===== config.mk =====
export PLATFORM = ihp-sg13g2
export DESIGN_NAME = button_event_ctrl
export DESIGN_NICKNAME = d
export VERILOG_FILES = /design/src/rtl/button_event_ctrl.sv
export SDC_FILE = /design/constraint.sdc
export NUM_CORES = 1
export LEC_CHECK = 0
export BUFFER_PORTS_ARGS = -buffer_cell sg13g2_buf_2
export CAP_MARGIN = 5
export CORE_ASPECT_RATIO = 0.5
export CORE_MARGIN = 24
export CORE_UTILIZATION = 35
export DETAILED_ROUTE_END_ITERATION = 12
export PLACE_DENSITY = 0.54
export SYNTH_ARGS = -nofsm -noshare
export SYNTH_HDL_FRONTEND = slang
export SYNTH_SLANG_ARGS = --single-unit

===== constraint.sdc =====
create_clock -name clk -period 1.9 [get_ports clk]
set_clock_uncertainty 0.2 [all_clocks]
set_input_delay 0.095 -clock clk [delete_from_list [all_inputs] [get_ports clk]]
set_output_delay 0.095 -clock clk [all_outputs]
set_load 0.01 [all_outputs]

===== src/rtl/button_event_ctrl.sv =====
// Per-button press/long/repeat event generator with a shared
// round-robin event output, one pending slot per button.
module button_event_ctrl #(
  parameter int   N_BTN      = 4,
  parameter int   CLK_HZ     = 27000000,
  parameter int   LONG_MS    = 1000,
  parameter int   REPEAT_MS  = 200,
  parameter logic IDLE_STATE = 1'b1
) (
  input  logic             clk,
  input  logic             rstn,
  input  logic [N_BTN-1:0] btn_in,
  output logic             ev_valid,
  input  logic             ev_ready,
  output logic [2:0]       ev_btn,
  output logic [1:0]       ev_type,
  output logic             ovf,
  input  logic             ovf_clr
);

  localparam int DIV = CLK_HZ / 1000;
  localparam int PW  = (DIV > 1) ? $clog2(DIV) : 1;
  localparam logic [15:0] LONG_C = 16'(LONG_MS);
  localparam logic [15:0] REP_C  = 16'(REPEAT_MS);

  localparam logic [1:0] E_PRESS  = 2'b00;
  localparam logic [1:0] E_SHORT  = 2'b01;
  localparam logic [1:0] E_LONG   = 2'b10;
  localparam logic [1:0] E_REPEAT = 2'b11;

  typedef enum logic [1:0] {
    S_IDLE,
    S_PRESSED,
    S_HELD
  } st_t;

  logic [PW-1:0]    pre;
  logic             tick;
  logic [N_BTN-1:0] act;

  st_t         st    [N_BTN];
  st_t         st_nx [N_BTN];
  logic [15:0] ms    [N_BTN];
  logic [15:0] ms_nx [N_BTN];

  logic [N_BTN-1:0] nev;
  logic [1:0]       ntype [N_BTN];
  logic [N_BTN-1:0] pend;
  logic [1:0]       ptype [N_BTN];

  logic             load;
  logic             take;
  logic             gnt_any;
  logic [2:0]       gnt_idx;
  logic [1:0]       sel_type;
  logic [N_BTN-1:0] gnt;
  logic [2:0]       rr_ptr;
  logic [2:0]       rr_nx;
  logic             drop;

  assign tick = (pre == PW'(DIV - 1));
  assign act  = btn_in ^ {N_BTN{IDLE_STATE}};

  always_ff @(posedge clk) begin
    if (!rstn)     pre <= '0;
    else if (tick) pre <= '0;
    else           pre <= pre + PW'(1);
  end

  always_ff @(posedge clk) begin
    for (int i = 0; i < N_BTN; i++) begin
      if (!rstn) begin
        st[i] <= S_IDLE;
        ms[i] <= '0;
      end else begin
        st[i] <= st_nx[i];
        ms[i] <= ms_nx[i];
      end
    end
  end

  // Release is checked before the tick, so it wins over a threshold.
  always_comb begin
    for (int i = 0; i < N_BTN; i++) begin
      st_nx[i] = st[i];
      ms_nx[i] = ms[i];
      case (st[i])
        S_IDLE: if (act[i]) begin
          st_nx[i] = S_PRESSED;
          ms_nx[i] = '0;
        end
        S_PRESSED: begin
          if (!act[i]) begin
            st_nx[i] = S_IDLE;
          end else if (tick) begin
            if (ms[i] + 16'd1 == LONG_C) begin
              st_nx[i] = S_HELD;
              ms_nx[i] = '0;
            end else begin
              ms_nx[i] = ms[i] + 16'd1;
            end
          end
        end
        S_HELD: begin
          if (!act[i]) begin
            st_nx[i] = S_IDLE;
          end else if (tick) begin
            if (ms[i] + 16'd1 == REP_C) ms_nx[i] = '0;
            else                        ms_nx[i] = ms[i] + 16'd1;
          end
        end
        default: st_nx[i] = S_IDLE;
      endcase
    end
  end

  always_comb begin
    for (int i = 0; i < N_BTN; i++) begin
      nev[i]   = 1'b0;
      ntype[i] = E_PRESS;
      case (st[i])
        S_IDLE: if (act[i]) nev[i] = 1'b1;
        S_PRESSED: begin
          if (!act[i]) begin
            nev[i]   = 1'b1;
            ntype[i] = E_SHORT;
          end else if (tick && (ms[i] + 16'd1 == LONG_C)) begin
            nev[i]   = 1'b1;
            ntype[i] = E_LONG;
          end
        end
        S_HELD: if (act[i] && tick && (ms[i] + 16'd1 == REP_C)) begin
          nev[i]   = 1'b1;
          ntype[i] = E_REPEAT;
        end
        default: nev[i] = 1'b0;
      endcase
    end
  end

  assign load = !ev_valid || ev_ready;
  assign take = load && gnt_any;

  always_comb begin
    int j;
    j        = 0;
    gnt_any  = 1'b0;
    gnt_idx  = '0;
    sel_type = '0;
    rr_nx    = rr_ptr;
    for (int k = 0; k < N_BTN; k++) begin
      j = int'(rr_ptr) + k;
      if (j >= N_BTN) j = j - N_BTN;
      if (!gnt_any && pend[j]) begin
        gnt_any  = 1'b1;
        gnt_idx  = 3'(j);
        sel_type = ptype[j];
        rr_nx    = (j + 1 >= N_BTN) ? 3'd0 : 3'(j + 1);
      end
    end
  end

  always_comb begin
    for (int i = 0; i < N_BTN; i++) begin
      gnt[i] = take && (gnt_idx == 3'(i));
    end
  end

  assign drop = |(nev & pend & ~gnt);

  // A slot being granted this cycle is free for the new event.
  always_ff @(posedge clk) begin
    for (int i = 0; i < N_BTN; i++) begin
      if (!rstn) begin
        pend[i]  <= 1'b0;
        ptype[i] <= '0;
      end else if (nev[i] && (!pend[i] || gnt[i])) begin
        pend[i]  <= 1'b1;
        ptype[i] <= ntype[i];
      end else if (gnt[i]) begin
        pend[i]  <= 1'b0;
      end
    end
  end

  always_ff @(posedge clk) begin
    if (!rstn)        ovf <= 1'b0;
    else if (drop)    ovf <= 1'b1;
    else if (ovf_clr) ovf <= 1'b0;
  end

  always_ff @(posedge clk) begin
    if (!rstn) begin
      ev_valid <= 1'b0;
      ev_btn   <= '0;
      ev_type  <= '0;
      rr_ptr   <= '0;
    end else if (load) begin
      ev_valid <= gnt_any;
      if (gnt_any) begin
        ev_btn  <= gnt_idx;
        ev_type <= sel_type;
        rr_ptr  <= rr_nx;
      end
    end
  end

endmodule


===== ihp-sg13g2_excerpts/config.mk =====
# Some lines of ihp-sg13g2/config.mk
# The design's config.mk overrides what is set with ?=.
export DONT_USE_CELLS += \
sg13g2_lgcp_1 \
sg13g2_sighold \
sg13g2_slgcp_1 \
sg13g2_dfrbp_2
export MIN_ROUTING_LAYER    ?= Metal2
export MAX_ROUTING_LAYER    ?= Metal5

===== ihp-sg13g2_excerpts/tech.lef =====
# Some lines of ihp-sg13g2/lef/sg13g2_tech.lef
LAYER Metal1
  TYPE ROUTING ;
  DIRECTION HORIZONTAL ;
  PITCH 0.42 ;
  WIDTH 0.16 ;
END Metal1
LAYER Metal2
  TYPE ROUTING ;
  DIRECTION VERTICAL ;
  PITCH 0.48 ;
  WIDTH 0.20 ;
END Metal2
LAYER Metal3
  TYPE ROUTING ;
  DIRECTION HORIZONTAL ;
  PITCH 0.42 ;
  WIDTH 0.20 ;
END Metal3
LAYER Metal4
  TYPE ROUTING ;
  DIRECTION VERTICAL ;
  PITCH 0.48 ;
  WIDTH 0.20 ;
END Metal4
LAYER Metal5
  TYPE ROUTING ;
  DIRECTION HORIZONTAL ;
  PITCH 0.42 ;
  WIDTH 0.20 ;
END Metal5
# Some lines of ihp-sg13g2/lef/sg13g2_stdcell.lef
SITE CoreSite
  CLASS CORE ;
  SIZE 0.48 BY 3.78 ;
END CoreSite

===== ihp-sg13g2_excerpts/setRC.tcl =====
# Some lines of ihp-sg13g2/setRC.tcl
# kohm/um and pF/um, for estimates until the routed wires are extracted.
set_layer_rc -layer Metal2 -resistance 2.53519E-03 -capacitance 1.69121E-04
set_layer_rc -layer Metal3 -resistance 1.54329E-03 -capacitance 1.82832E-04
set_layer_rc -layer Metal4 -resistance 6.31424E-04 -capacitance 1.66454E-04
set_layer_rc -layer Metal5 -resistance 6.84051E-04 -capacitance 8.57431E-05
set_wire_rc -signal -resistance 2.07259E-03 -capacitance 1.73072E-04
set_wire_rc -clock -resistance 2.48603E-03 -capacitance 1.44812E-04

===== ihp-sg13g2_excerpts/cells.lib =====
/* Parts of the Liberty data used for synthesis and timing (excerpt, values as in the source). It
   holds, for a selection of cell families, the type with the most total area after synthesis (run
   1). Some cells of the worst setup path after synthesis (run 1) are included. Delay tables are
   given for some arcs of that path, cut to the rows and columns near its slews and loads. Of an
   arc's conditions, only those that set its delay on the path are kept. Everything else is left
   out. */
/* ihp-sg13g2/lib/sg13g2_stdcell_typ_1p20V_25C.lib */
library (sg13g2_stdcell_typ_1p20V_25C) {
  delay_model : table_lookup;
  capacitive_load_unit (1,pf);
  leakage_power_unit : "1pW";
  time_unit : "1ns";
  voltage_unit : "1V";
  input_threshold_pct_fall : 50;
  input_threshold_pct_rise : 50;
  nom_temperature : 25;
  nom_voltage : 1.2;
  output_threshold_pct_fall : 50;
  output_threshold_pct_rise : 50;
  slew_lower_threshold_pct_fall : 20;
  slew_lower_threshold_pct_rise : 20;
  slew_upper_threshold_pct_fall : 80;
  slew_upper_threshold_pct_rise : 80;
  operating_conditions (sg13g2_stdcell_typ_1p20V_25C) {
    process : 1;
    temperature : 25;
    voltage : 1.2;
  }
  lu_table_template (TIMING_DELAY_7x7ds1) {
    variable_1 : input_net_transition;
    variable_2 : total_output_net_capacitance;
  }
  cell (sg13g2_a21o_1) {
    area : 12.7008;
    pin (X) {
      direction : "output";
      function : "((A1*A2)+B1)";
      timing () {
        related_pin : "A2";
        timing_sense : positive_unate;
        timing_type : combinational;
        when : "!B1";
        cell_fall (TIMING_DELAY_7x7ds1) {
          index_1 ("0.0186, 0.0966");
          index_2 ("0.001, 0.0234");
          values ( \
            "0.100553, 0.165033", \
            "0.131804, 0.196942" \
          );
        }
      }
    }
    pin (A1) {
      direction : "input";
      capacitance : 0.00271758;
    }
    pin (A2) {
      direction : "input";
      capacitance : 0.00280734;
    }
    pin (B1) {
      direction : "input";
      capacitance : 0.00263163;
    }
  }
  cell (sg13g2_a21oi_1) {
    area : 9.072;
    cell_leakage_power : 114.477;
    pin (Y) {
      direction : "output";
      function : "!((A1*A2)+B1)";
    }
    pin (A1) {
      direction : "input";
      capacitance : 0.00301392;
    }
    pin (A2) {
      direction : "input";
      capacitance : 0.00304949;
    }
    pin (B1) {
      direction : "input";
      capacitance : 0.00287829;
    }
  }
  cell (sg13g2_buf_1) {
    area : 7.2576;
    pin (X) {
      direction : "output";
      function : "A";
      timing () {
        related_pin : "A";
        timing_sense : positive_unate;
        timing_type : combinational;
        cell_fall (TIMING_DELAY_7x7ds1) {
          index_1 ("0.0186, 0.0966, 0.174");
          index_2 ("0.001, 0.0234");
          values ( \
            "0.0526983, 0.107891", \
            "0.0854813, 0.142136", \
            "0.105421, 0.163464" \
          );
        }
      }
    }
    pin (A) {
      direction : "input";
      capacitance : 0.00226339;
    }
  }
  cell (sg13g2_dfrbpq_1) {
    area : 48.9888;
    cell_leakage_power : 510.516;
    pin (Q) {
      direction : "output";
      function : "IQ";
      timing () {
        related_pin : "CLK";
        timing_sense : non_unate;
        timing_type : rising_edge;
        cell_rise (TIMING_DELAY_7x7ds1) {
          index_1 ("0.0186, 0.0966, 0.174");
          index_2 ("0.001, 0.0234, 0.039");
          values ( \
            "0.156312, 0.221556, 0.264872", \
            "0.193883, 0.259702, 0.303134", \
            "0.219552, 0.28525, 0.328671" \
          );
        }
      }
    }
    pin (CLK) {
      direction : "input";
      capacitance : 0.00276968;
    }
    pin (D) {
      direction : "input";
      capacitance : 0.00141962;
    }
    pin (RESET_B) {
      direction : "input";
      capacitance : 0.00508666;
    }
    ff (IQ,IQN) {
      clear : "RESET_B'";
      clocked_on : "CLK";
      next_state : "D";
    }
  }
  cell (sg13g2_nor2_1) {
    area : 7.2576;
    cell_leakage_power : 82.9235;
    pin (Y) {
      direction : "output";
      function : "!(A+B)";
    }
    pin (A) {
      direction : "input";
      capacitance : 0.00304068;
    }
    pin (B) {
      direction : "input";
      capacitance : 0.00291906;
    }
  }
  cell (sg13g2_nor3_1) {
    area : 9.072;
    pin (Y) {
      direction : "output";
      function : "!(A+B+C)";
      timing () {
        related_pin : "C";
        timing_sense : negative_unate;
        timing_type : combinational;
        cell_rise (TIMING_DELAY_7x7ds1) {
          index_1 ("0.0186, 0.0966");
          index_2 ("0.001, 0.0234");
          values ( \
            "0.05497, 0.255903", \
            "0.079928, 0.28532" \
          );
        }
      }
    }
    pin (A) {
      direction : "input";
      capacitance : 0.00301098;
    }
    pin (B) {
      direction : "input";
      capacitance : 0.00302226;
    }
    pin (C) {
      direction : "input";
      capacitance : 0.00289876;
    }
  }
  cell (sg13g2_o21ai_1) {
    area : 9.072;
    cell_leakage_power : 126.64;
    pin (Y) {
      direction : "output";
      function : "!((A1+A2)*B1)";
    }
    pin (A1) {
      direction : "input";
      capacitance : 0.00337155;
    }
    pin (A2) {
      direction : "input";
      capacitance : 0.0033406;
    }
    pin (B1) {
      direction : "input";
      capacitance : 0.00320963;
    }
  }
}

# The excerpt's cells in the synthesized netlist (run 1)
synth_cells_by_type:
  columns: ["cell_type", "count", "total_area_um2"]
  rows:
  - ["dfrbpq_1", 108, 5290.8]
  - ["o21ai_1", 88, 798.3]
  - ["nor2_1", 105, 762.0]
  - ["a21oi_1", 75, 680.4]
  - ["buf_1", 50, 362.9]
  - ["nor3_1", 39, 353.8]
  - ["a21o_1", 15, 190.5]
  - ["types not in the excerpt (30)", 383, 3980.3]
  - ["total", 863, 12419.0]

# Slew, load and delay along the worst setup path after synthesis (run 1)
# OpenSTA, ideal clock, no wires.
synth_path_start:
  path_kind: "register -> register"
  launch_clk_at_ns: 0.0000
synth_path_arcs:
  columns: ["cell_type", "pins", "edges", "input_transition_ns", "load_pF", "arc_delay_ns"]
  rows:
  - ["dfrbpq_1", "CLK->Q", "rise->rise", 0.0000, 0.0138, 0.1844]
  - ["nor2b_1", "B_N->Y", "rise->rise", 0.0661, 0.0031, 0.1049]
  - ["nand4_1", "C->Y", "rise->fall", 0.0527, 0.0107, 0.1679]
  - ["or4_1", "B->X", "fall->fall", 0.1544, 0.0022, 0.2275]
  - ["buf_1", "A->X", "fall->fall", 0.0406, 0.0149, 0.0964]
  - ["buf_4", "A->X", "fall->fall", 0.0553, 0.0342, 0.1032]
  - ["a21o_1", "A2->X", "fall->fall", 0.0415, 0.0058, 0.1235]
  - ["a21o_1", "A1->X", "fall->fall", 0.0362, 0.0022, 0.1023]
  - ["buf_1", "A->X", "fall->fall", 0.0256, 0.0208, 0.1047]
  - ["nor3_1", "C->Y", "fall->rise", 0.0724, 0.0051, 0.1096]
  - ["xnor2_1", "B->Y", "rise->fall", 0.1100, 0.0028, 0.0791]
  - ["nor3_1", "C->Y", "fall->rise", 0.0426, 0.0014, 0.0663]
synth_capture:
  t_arrival_ns: 1.4699
  required_time_ns: 1.5706
  slack_ns: 0.1008

==> run summary, run 1 <==
pin count of the biggest net entering global routing: 17
Buffers on Ports: 14
source of the worst hold timing path: ms[0][14]
startpoint of the worst-slack reg-to-reg timing path: ms[3][5]
average vias per placed instance: 5.915
Max IR drop VDD: 7377 uV
Post-synth top flop: sg13g2_dfrbpq_1
Routed Metal4 length: 339 microns
crit path capture type: flip-flop
CP max stage delay: 0.19 ns
violations in the final reports: fanout limit
#FFs+latches synth: 108
Setup WS pre-CTS: 0.02204 ns
total power density per cell area: 378.1 nW/um^2
cell types with the largest area share after synthesis: sg13g2_dfrbpq_1 (43%), sg13g2_o21ai_1 (6.4%), sg13g2_nor2_1 (6.1%), sg13g2_a21oi_1 (5.5%), sg13g2_nand2_1 (3.2%)
clock latency of the later-clocked register in the worst-skew pair: 0.31 ns
fraction of the yosys area taken by sequential cells: 0.4260
chain of cells forming the critical path: nand4_1, buf_2, nor4_2, a22oi_1, buf_2, nor4_2, a221oi_1, nor2_2, nand4_1, o21ai_1
CTS tree: done
max-capacitance violation count: 0
floorplan row count: 34
root cell of the clock tree: sg13g2_buf_8
starting utilization of the core area: 0.3627
post-synthesis instance total: 863
clock edge transition at the registers on the reported setup and hold paths: 0.03 ns
fin. max-slew vios: 0
remaining max-slew budget at the tightest pin: 0.8847
floorplan core area: 34240 sq um
number of setup violations in the final report: 0
most frequent cells in the layout: sg13g2_tiehi (108), sg13g2_nor2_1 (103), sg13g2_dfrbpq_1 (100)
worst setup path startpoint: ms[3][5]
number of well taps: 0
number of design rule violations left after detail routing: 0
crit path DAT: 1.84 ns
required time of the critical path: 1.87 ns
max-fanout violation count: 1
Layout fillers: 2151
horizontal extent of the die: 314.4 microns
post-route antenna net violation count: 0
Chip Height: 181.2 microns
synthesized cell area: 12420 sq um
share of final-layout standard cells stronger than drive strength 1: 0.08373
number of antenna violations at the first check in global routing: 0
topmost layer with routed signal wires: Metal4
type of the worst setup path: reg -> reg
boundary pin count: 15
DR WL Metal3: 11230 microns
biggest area consumer among synthesized cells: sg13g2_dfrbpq_1
first-pass detailed-route iteration total: 4
class of the tightest hold or removal check: reg -> reg
routed wire length: 23260 microns
buffer depth of the longest clock path: 2
portion of synthesized cell area occupied by the leading cell type: 0.4260
weighted congestion reported at the end of routability-driven placement: 0.4804
LEAKAGE: 1.266 uW
PnR worst setup slack: 0.02953 ns
final-stage net count: 1069
layout overhead on the synthesized area: 19.18%
FMAX: 0.5346 GHz
detailed-route via count: 6288
wire length the detailed router placed on Metal2: 11690 microns
count of distinct cell types in the synthesized netlist: 37
overall global routing resource usage: 0.05328
detailed placement HPWL: 17640 microns
register area: 5305 sq um
first-pass GRT wire length: 37020 microns
shortest clock period the worst path allows after layout: 1.870 ns
buffers and inverters on the worst path: 2
routed length per instance: 21.88 microns
Final Instance Area: 14800 sq um
Hold Fails Final Rpt: 0
total cell area at the placement stage: 13460 sq um
vias in the first global route: 6214
most frequent standard cell in the layout excluding fill and tap cells: sg13g2_tiehi
number of CTS-inserted buffers: 17
outcome: complete, but fails checks
RSZ-0062 raised after global routing: true
total area of multi-input combinational cells: 6485 sq um
Detailed Route Iter0 Violations: 241
antenna diode count: 0
Yosys warnings: 1
slew at the pin with the worst max-slew slack: 0.2892 ns
Die ar.: 56970 sq um
total grt overflow: 0
maximum level of the CTS H-tree: 4
type of origin of the critical path: flip-flop
Crit Path Max Fanout: 3
CP max-delay cell: sg13g2_dfrbpq_2
family with the most delay on the worst path: simple AND/OR/NAND/NOR gates
period utilisation layout: 0.9845
number of clock sinks seen by CTS: 108
average cell area after synthesis: 14.39 sq um
[flip-flops by register name, summed over array words and instances, names as in the netlist]
signal	cells
ev_btn	3
st	8
pend	4
ms	64
rr_ptr	2
ev_type	2
ovf	1
ptype	8
ev_valid	1
pre	15
[power by group]
| group | total (uW) | switching, uW | internal, uW |
|---|---|---|---|
| registers | 3180 | 39.2 | 3140 |
| clock network | 1950 | 686 | 1270 |
| logic | 463 | 269 | 195 |
[metal layers]
layer | track usage | vias to the layer above
Metal2 | 0.1176 | 2828
Metal4 | 0 | 0
Metal3 | 0.09707 | 88
Metal5 | 0 | -
Metal1 | - | 3372
[metrics by stage]
step | hold slack, ns | instances | power (uW) | util | setup TNS (ns)
final | 0.07299 | 1063 | 5596 | 0.4323 | 0
after global routing | 0.09020 | 1063 | 5805 | 0.4323 | -0.7332
after CTS | 0.07008 | 1032 | 5649 | 0.4189 | 0
after detailed placement | 0.06168 | 1004 | 3645 | 0.3930 | 0
after global placement | 0.05939 | 1004 | 3644 | 0.3930 | 0
after floorplan | 0.03688 | 970 | 3525 | - | 0
[logic make-up (layout without fill, tap and decap cells)]
| group | count (synthesis) | count (layout) | synth area share |
|---|---|---|---|
| simple gates | 411 | 411 | 0.3026 |
| buf+inv | 102 | 195 | 0.05975 |
| compound gates | 198 | 198 | 0.1537 |
| xor+xnor | 35 | 35 | 0.04091 |
| mux | 8 | 8 | 0.01651 |
| flops | 108 | 108 | 0.4260 |
| other cells | 1 | 108 | 0.0005844 |
[path summary, 6_finish.rpt]
path | to | slack [ns] | depth (start not counted)
max | ptype[3][1] | 0.03 | 10
min | ms[0][14] | 0.07 | 1
max reg2reg | ptype[3][1] | 0.03 | 10
min reg2reg | ms[0][14] | 0.07 | 1
[synthesized netlist by cell type, types with 2 or more instances]
cell,instances
sg13g2_mux2_1,5
sg13g2_or3_1,5
sg13g2_nor4_1,23
sg13g2_buf_8,3
sg13g2_dfrbpq_1,108
sg13g2_nand4_1,23
sg13g2_nand3b_1,12
sg13g2_nand2_1,55
sg13g2_xnor2_1,20
sg13g2_nor3_1,39
sg13g2_buf_2,9
sg13g2_a21oi_1,75
sg13g2_a22oi_1,14
sg13g2_or4_1,5
sg13g2_nand3_1,36
sg13g2_nand2b_1,24
sg13g2_buf_1,50
sg13g2_nor4_2,3
sg13g2_nor2_1,105
sg13g2_or2_1,9
sg13g2_inv_1,39
sg13g2_a21o_1,15
sg13g2_mux4_1,3
sg13g2_and3_1,12
sg13g2_nor3_2,3
sg13g2_o21ai_1,88
sg13g2_and4_1,6
sg13g2_a221oi_1,4
sg13g2_xor2_1,15
sg13g2_and2_1,27
sg13g2_a21oi_2,2
sg13g2_nor2b_1,21
[final cells by class]
type / count / share of cell area
multi-input combinational: 652 / 0.4381
sequential: 108 / 0.3584
clock buffer: 17 / 0.05063
timing repair buffer: 135 / 0.08409
inverter: 39 / 0.01434
tie: 108 / 0.05295
clock inverter: 4 / 0.001471
[timing repair]
action                                  in CTS  in global routing
endpoints found under the hold margin       29                  0
cloned                                       0                  0
pin swaps                                    1                 28
setup buffers                                0                 31
hold buffers                                 7                  0
endpoints found under the setup margin       2                 60
resized for setup                            0                 42
Note: power is estimated with default switching activity, not from simulation.
==> inputs of run 2 (changes only) <==
- HOLD_SLACK_MARGIN: unset -> 0.1
==> run summary, run 2 (synthesis gave the netlist of run 1 again) <==
overall global routing resource usage: 0.05345
Detailed Route Iter0 Violations: 271
crit path capture type: flip-flop
portion of total power attributed to the clock network: 0.348
Max IR drop VDD: 7369 uV
PnR Total Power: 5605 uW
Top Registers: ms x64, pre x15
fin. max-slew vios: 0
remaining max-slew budget at the tightest pin: 0.8839
first-pass detailed-route iteration total: 4
RSZ-0062 raised after global routing: true
LEAKAGE: 1.266 uW
post-route antenna net violation count: 0
Layout fillers: 2155
max-fanout violation count: 1
clock edge transition at the registers on the reported setup and hold paths: 0.03 ns
Routed Metal4 length: 262 microns
final-stage net count: 1069
Int Pwr: 4611 uW
number of antenna violations at the first check in global routing: 0
source of the worst hold timing path: ev_btn[1]
required time of the critical path: 1.89 ns
antenna diode count: 0
first-pass GRT wire length: 37170 microns
Crit Path Max Fanout: 3
wire length the detailed router placed on Metal2: 11700 microns
r2r endpoint: ovf
Die ar.: 56970 sq um
root cell of the clock tree: sg13g2_buf_8
routed wire length: 23230 microns
type of origin of the critical path: flip-flop
pin count of the biggest net entering global routing: 17
startpoint of the worst-slack reg-to-reg timing path: ms[3][5]
boundary pin count: 15
number of well taps: 0
most frequent standard cell in the layout excluding fill and tap cells: sg13g2_tiehi
Worst R2R Path Depth: 10
detailed-route via count: 6306
Setup TNS Final: 0 ns
Chip Height: 181.2 microns
starting utilization of the core area: 0.3627
number of setup violations in the final report: 0
Largest register FFs: 64
maximum level of the CTS H-tree: 4
slew at the pin with the worst max-slew slack: 0.2910 ns
share of final-layout standard cells stronger than drive strength 1: 0.07996
Net Sw Power: 993.2 uW
horizontal extent of the die: 314.4 microns
crit path DAT: 1.86 ns
average vias per placed instance: 5.932
Buffers on Ports: 14
type of the worst setup path: reg -> reg
outcome: complete, but fails checks
layout overhead on the synthesized area: 19.12%
floorplan row count: 34
floorplan core area: 34240 sq um
routed length per instance: 21.85 microns
period utilisation layout: 0.9852
number of design rule violations left after detail routing: 0
class of the tightest hold or removal check: reg -> reg
reg2reg setup slack: 0.03 ns
most frequent cells in the layout: sg13g2_tiehi (108), sg13g2_nor2_1 (105), sg13g2_dfrbpq_1 (100)
total grt overflow: 0
number of cells on the worst hold path: 2
Comb pwr share: 0.085
Hold Fails Final Rpt: 0
number of CTS-inserted buffers: 17
shortest clock period the worst path allows after layout: 1.872 ns
DR WL Metal3: 11260 microns
number of clock sinks seen by CTS: 108
detailed placement HPWL: 17640 microns
vias in the first global route: 6243
violations in the final reports: fanout limit
max-capacitance violation count: 0
weighted congestion reported at the end of routability-driven placement: 0.4804
hold path endpoint: ev_btn[1]
sequential fraction of design power: 0.567
buffer depth of the longest clock path: 2
total power density per cell area: 378.9 nW/um^2
clock latency of the later-clocked register in the worst-skew pair: 0.30 ns
CTS tree: done
Net Sw Frac: 0.1772
register bank with the most flops: ms
FMAX: 0.5342 GHz
## run 2: changes by cell type in the layout (fill, tap and decap cells not counted), moves of 2 or more
cell                  change
sg13g2_nor2_1             +2
sg13g2_nor2_2             -2
sg13g2_dlygate4sd3_1      +4
sg13g2_buf_1              -3
## run 2: per-layer routing
layer	vias to the layer above	track usage	share of wire
Metal4	2	0	0.011
Metal2	2847	0.1179	0.50
Metal1	3370	-	-
Metal5	-	0	0.00030
Metal3	87	0.09742	0.48
## run 2: layout make-up
class	count	area, sq um	area share
Clock buffer	17	749.3	0.05065
Clock inverter	4	21.77	0.001472
Inverter	39	212.3	0.01435
Multi-Input combinational cell	652	6470	0.4373
Sequential cell	108	5305	0.3586
Tie cell	108	783.8	0.05298
Timing Repair Buffer	135	1252	0.08462
## run 2: worst max-delay path, cell delays in order, from the launching register on
cell and delay [ns]:
sg13g2_dfrbpq_2 0.19, sg13g2_nand4_1 0.17, sg13g2_buf_1 0.11, sg13g2_or4_1 0.21, sg13g2_a22oi_1 0.13, sg13g2_buf_2 0.12, sg13g2_nor4_2 0.05, sg13g2_a221oi_1 0.27
sg13g2_nand2b_1 0.14, sg13g2_nand4_1 0.09, sg13g2_and2_1 0.09
## run 2: per-stage QoR
stage	utilization	cell area [sq um]	setup WS [ns]	std cells	hold WS [ns]
3_3_place_gp	0.3930	13460	0.04679	1004	0.05939
5_1_grt	0.4321	14790	-0.1354	1063	0.1271
2_1_floorplan	-	13200	0.1008	970	0.03688
6_report	0.4321	14790	0.02804	1063	0.1010
3_5_place_dp	0.3930	13460	0.02204	1004	0.06168
4_1_cts	0.4213	14420	0.009488	1037	0.1046
## run 2: worst max path at each step
| stage | end | startpoint | slack [ns] | depth (start not counted) |
|---|---|---|---|---|
| finish | ovf | ms[3][5] | 0.03 | 10 |
| global route | ptype[3][0] | ms[3][1] | -0.14 | 9 |
| CTS | ms[3][5] | pre[13] | 0.009 | 11 |
| detailed placement | ms[3][8] | pre[8] | 0.02 | 11 |
| global placement | ptype[3][0] | ms[3][7] | 0.05 | 10 |
| floorplan | ms[2][5] | pre[8] | 0.10 | 11 |
## run 2: power groups by stage
stage	clock network [uW]	registers, uW	logic (uW)
after floorplan	0	3180	344
after global placement	0	3210	437
after detailed placement	0	3210	438
after CTS	2020	3180	454
after global routing	2110	3180	527
final	1950	3180	474
## run 2: what timing repair did
item / in CTS / in global routing
pin swaps: 1 / 24
gates resized for setup: 0 / 38
endpoints found under the setup margin: 2 / 61
hold buffers: 12 / 0
setup buffers: 0 / 27
endpoints found under the hold margin: 70 / 0
==> inputs of run 3 (changes only) <==
- BUFFER_PORTS_ARGS: -buffer_cell sg13g2_buf_2 -> -buffer_cell sg13g2_buf_1
- HOLD_SLACK_MARGIN: 0.1 -> 0.06
- PLACE_DENSITY: 0.54 -> 0.57
==> run summary, run 3 (synthesis gave the netlist of run 1 again) <==
Largest register FFs: 64
Hold Fails Final Rpt: 0
register bank with the most flops: ms
first-pass detailed-route iteration total: 6
Buffers on Ports: 14
starting utilization of the core area: 0.3627
average vias per placed instance: 5.901
crit path capture type: flip-flop
Detailed Route Iter0 Violations: 328
crit path DAT: 1.82 ns
Max IR drop VDD: 7187 uV
number of CTS-inserted buffers: 17
DR WL Metal3: 10680 microns
floorplan row count: 34
antenna diode count: 0
shortest clock period the worst path allows after layout: 1.844 ns
total power density per cell area: 371.5 nW/um^2
first-pass GRT wire length: 36780 microns
number of design rule violations left after detail routing: 0
total cell area at the placement stage: 13340 sq um
total area of multi-input combinational cells: 6592 sq um
buffer depth of the longest clock path: 2
max-fanout violation count: 1
vias in the first global route: 6253
overall global routing resource usage: 0.05206
Top Registers: ms x64, pre x15
FMAX: 0.5422 GHz
required time of the critical path: 1.87 ns
total grt overflow: 0
Chip Height: 181.2 microns
maximum level of the CTS H-tree: 4
floorplan core area: 34240 sq um
minimum hold slack: 0.07373 ns
period utilisation layout: 0.9707
final core area utilization: 0.4388
detailed placement HPWL: 17020 microns
number of well taps: 0
LEAKAGE: 1.263 uW
layout overhead on the synthesized area: 20.96%
wire length the detailed router placed on Metal2: 11880 microns
max-capacitance violation count: 0
number of setup violations in the final report: 0
clock edge transition at the registers on the reported setup and hold paths: 0.03 ns
slew at the pin with the worst max-slew slack: 0.3155 ns
routed wire length: 23020 microns
type of origin of the critical path: flip-flop
RSZ-0062 raised after global routing: true
post-route antenna net violation count: 0
Routed Metal4 length: 450 microns
Crit Path Max Fanout: 5
most frequent cells in the layout: sg13g2_buf_1 (116), sg13g2_tiehi (108), sg13g2_dfrbpq_1 (102)
final-stage net count: 1083
boundary pin count: 15
Die ar.: 56970 sq um
root cell of the clock tree: sg13g2_buf_8
horizontal extent of the die: 314.4 microns
share of final-layout standard cells stronger than drive strength 1: 0.09192
detailed-route via count: 6355
weighted congestion reported at the end of routability-driven placement: 0.4858
routed length per instance: 21.37 microns
clock latency of the later-clocked register in the worst-skew pair: 0.29 ns
outcome: complete, but fails checks
pin count of the biggest net entering global routing: 17
Layout fillers: 2112
type of the worst setup path: reg -> reg
Final Instance Area: 15020 sq um
register area: 5302 sq um
number of clock sinks seen by CTS: 108
CTS tree: done
class of the tightest hold or removal check: reg -> reg
number of antenna violations at the first check in global routing: 0
violations in the final reports: fanout limit
most frequent standard cell in the layout excluding fill and tap cells: sg13g2_buf_1
remaining max-slew budget at the tightest pin: 0.8742
fin. max-slew vios: 0
-- run 3: report_power, final --
part	internal [uW]	switching, uW
sequential	3140	38.7
combinational	200	272
clock	1270	663
total	4610	974
-- run 3: area by class of cell --
cell class	count	area share
clock buffer	17	0.04988
clock inverter	4	0.001449
multi-input combinational	652	0.4388
sequential	108	0.3529
tie	108	0.05217
inverter	39	0.01413
timing repair buffer	149	0.09070
-- run 3: stage by stage --
| stage | total power [uW] | TNS [ns] | cells | setup WS [ns] |
|---|---|---|---|---|
| 3_3_place_gp | 3631 | 0 | 994 | 0.006905 |
| 2_1_floorplan | 3525 | 0 | 970 | 0.1008 |
| 6_report | 5582 | 0 | 1077 | 0.05563 |
| 5_1_grt | 5777 | -1.100 | 1077 | -0.07238 |
| 3_5_place_dp | 3635 | -0.08357 | 994 | -0.02817 |
| 4_1_cts | 5603 | 0 | 1026 | 0.01325 |
-- run 3: worst max-delay path, stage by stage, from the launching register on --
cell	delay (ns)
sg13g2_dfrbpq_2	0.20
sg13g2_nand4_1	0.12
sg13g2_buf_2	0.13
sg13g2_or4_1	0.17
sg13g2_a22oi_1	0.18
sg13g2_buf_1	0.13
sg13g2_nor3_2	0.04
sg13g2_a221oi_1	0.19
sg13g2_buf_2	0.15
sg13g2_buf_1	0.08
sg13g2_nor2b_2	0.11
sg13g2_nor2_2	0.04
-- run 3: routing by layer --
metal	up-vias	share of wire	track usage
Metal1	3399	-	-
Metal5	-	0.00013	0
Metal4	2	0.020	0.0005219
Metal2	2865	0.52	0.1197
Metal3	89	0.46	0.09060
-- run 3: final timing paths --
check,startpoint,end,slack [ns],cells past startpoint
setup / recovery,ms[3][4],pend[3],0.06,11
hold / removal,ev_btn[2],ev_btn[2],0.07,1
setup reg to reg,ms[3][4],pend[3],0.06,11
hold reg to reg,ev_btn[2],ev_btn[2],0.07,1
-- run 3: timing repair --
item | in CTS | in global routing
pin swaps | 3 | 56
endpoints found under the hold margin | 36 | 0
gates resized for setup | 1 | 63
endpoints found under the setup margin | 11 | 61
setup buffers | 4 | 52
hold buffers | 7 | 0
cloned | 0 | 0
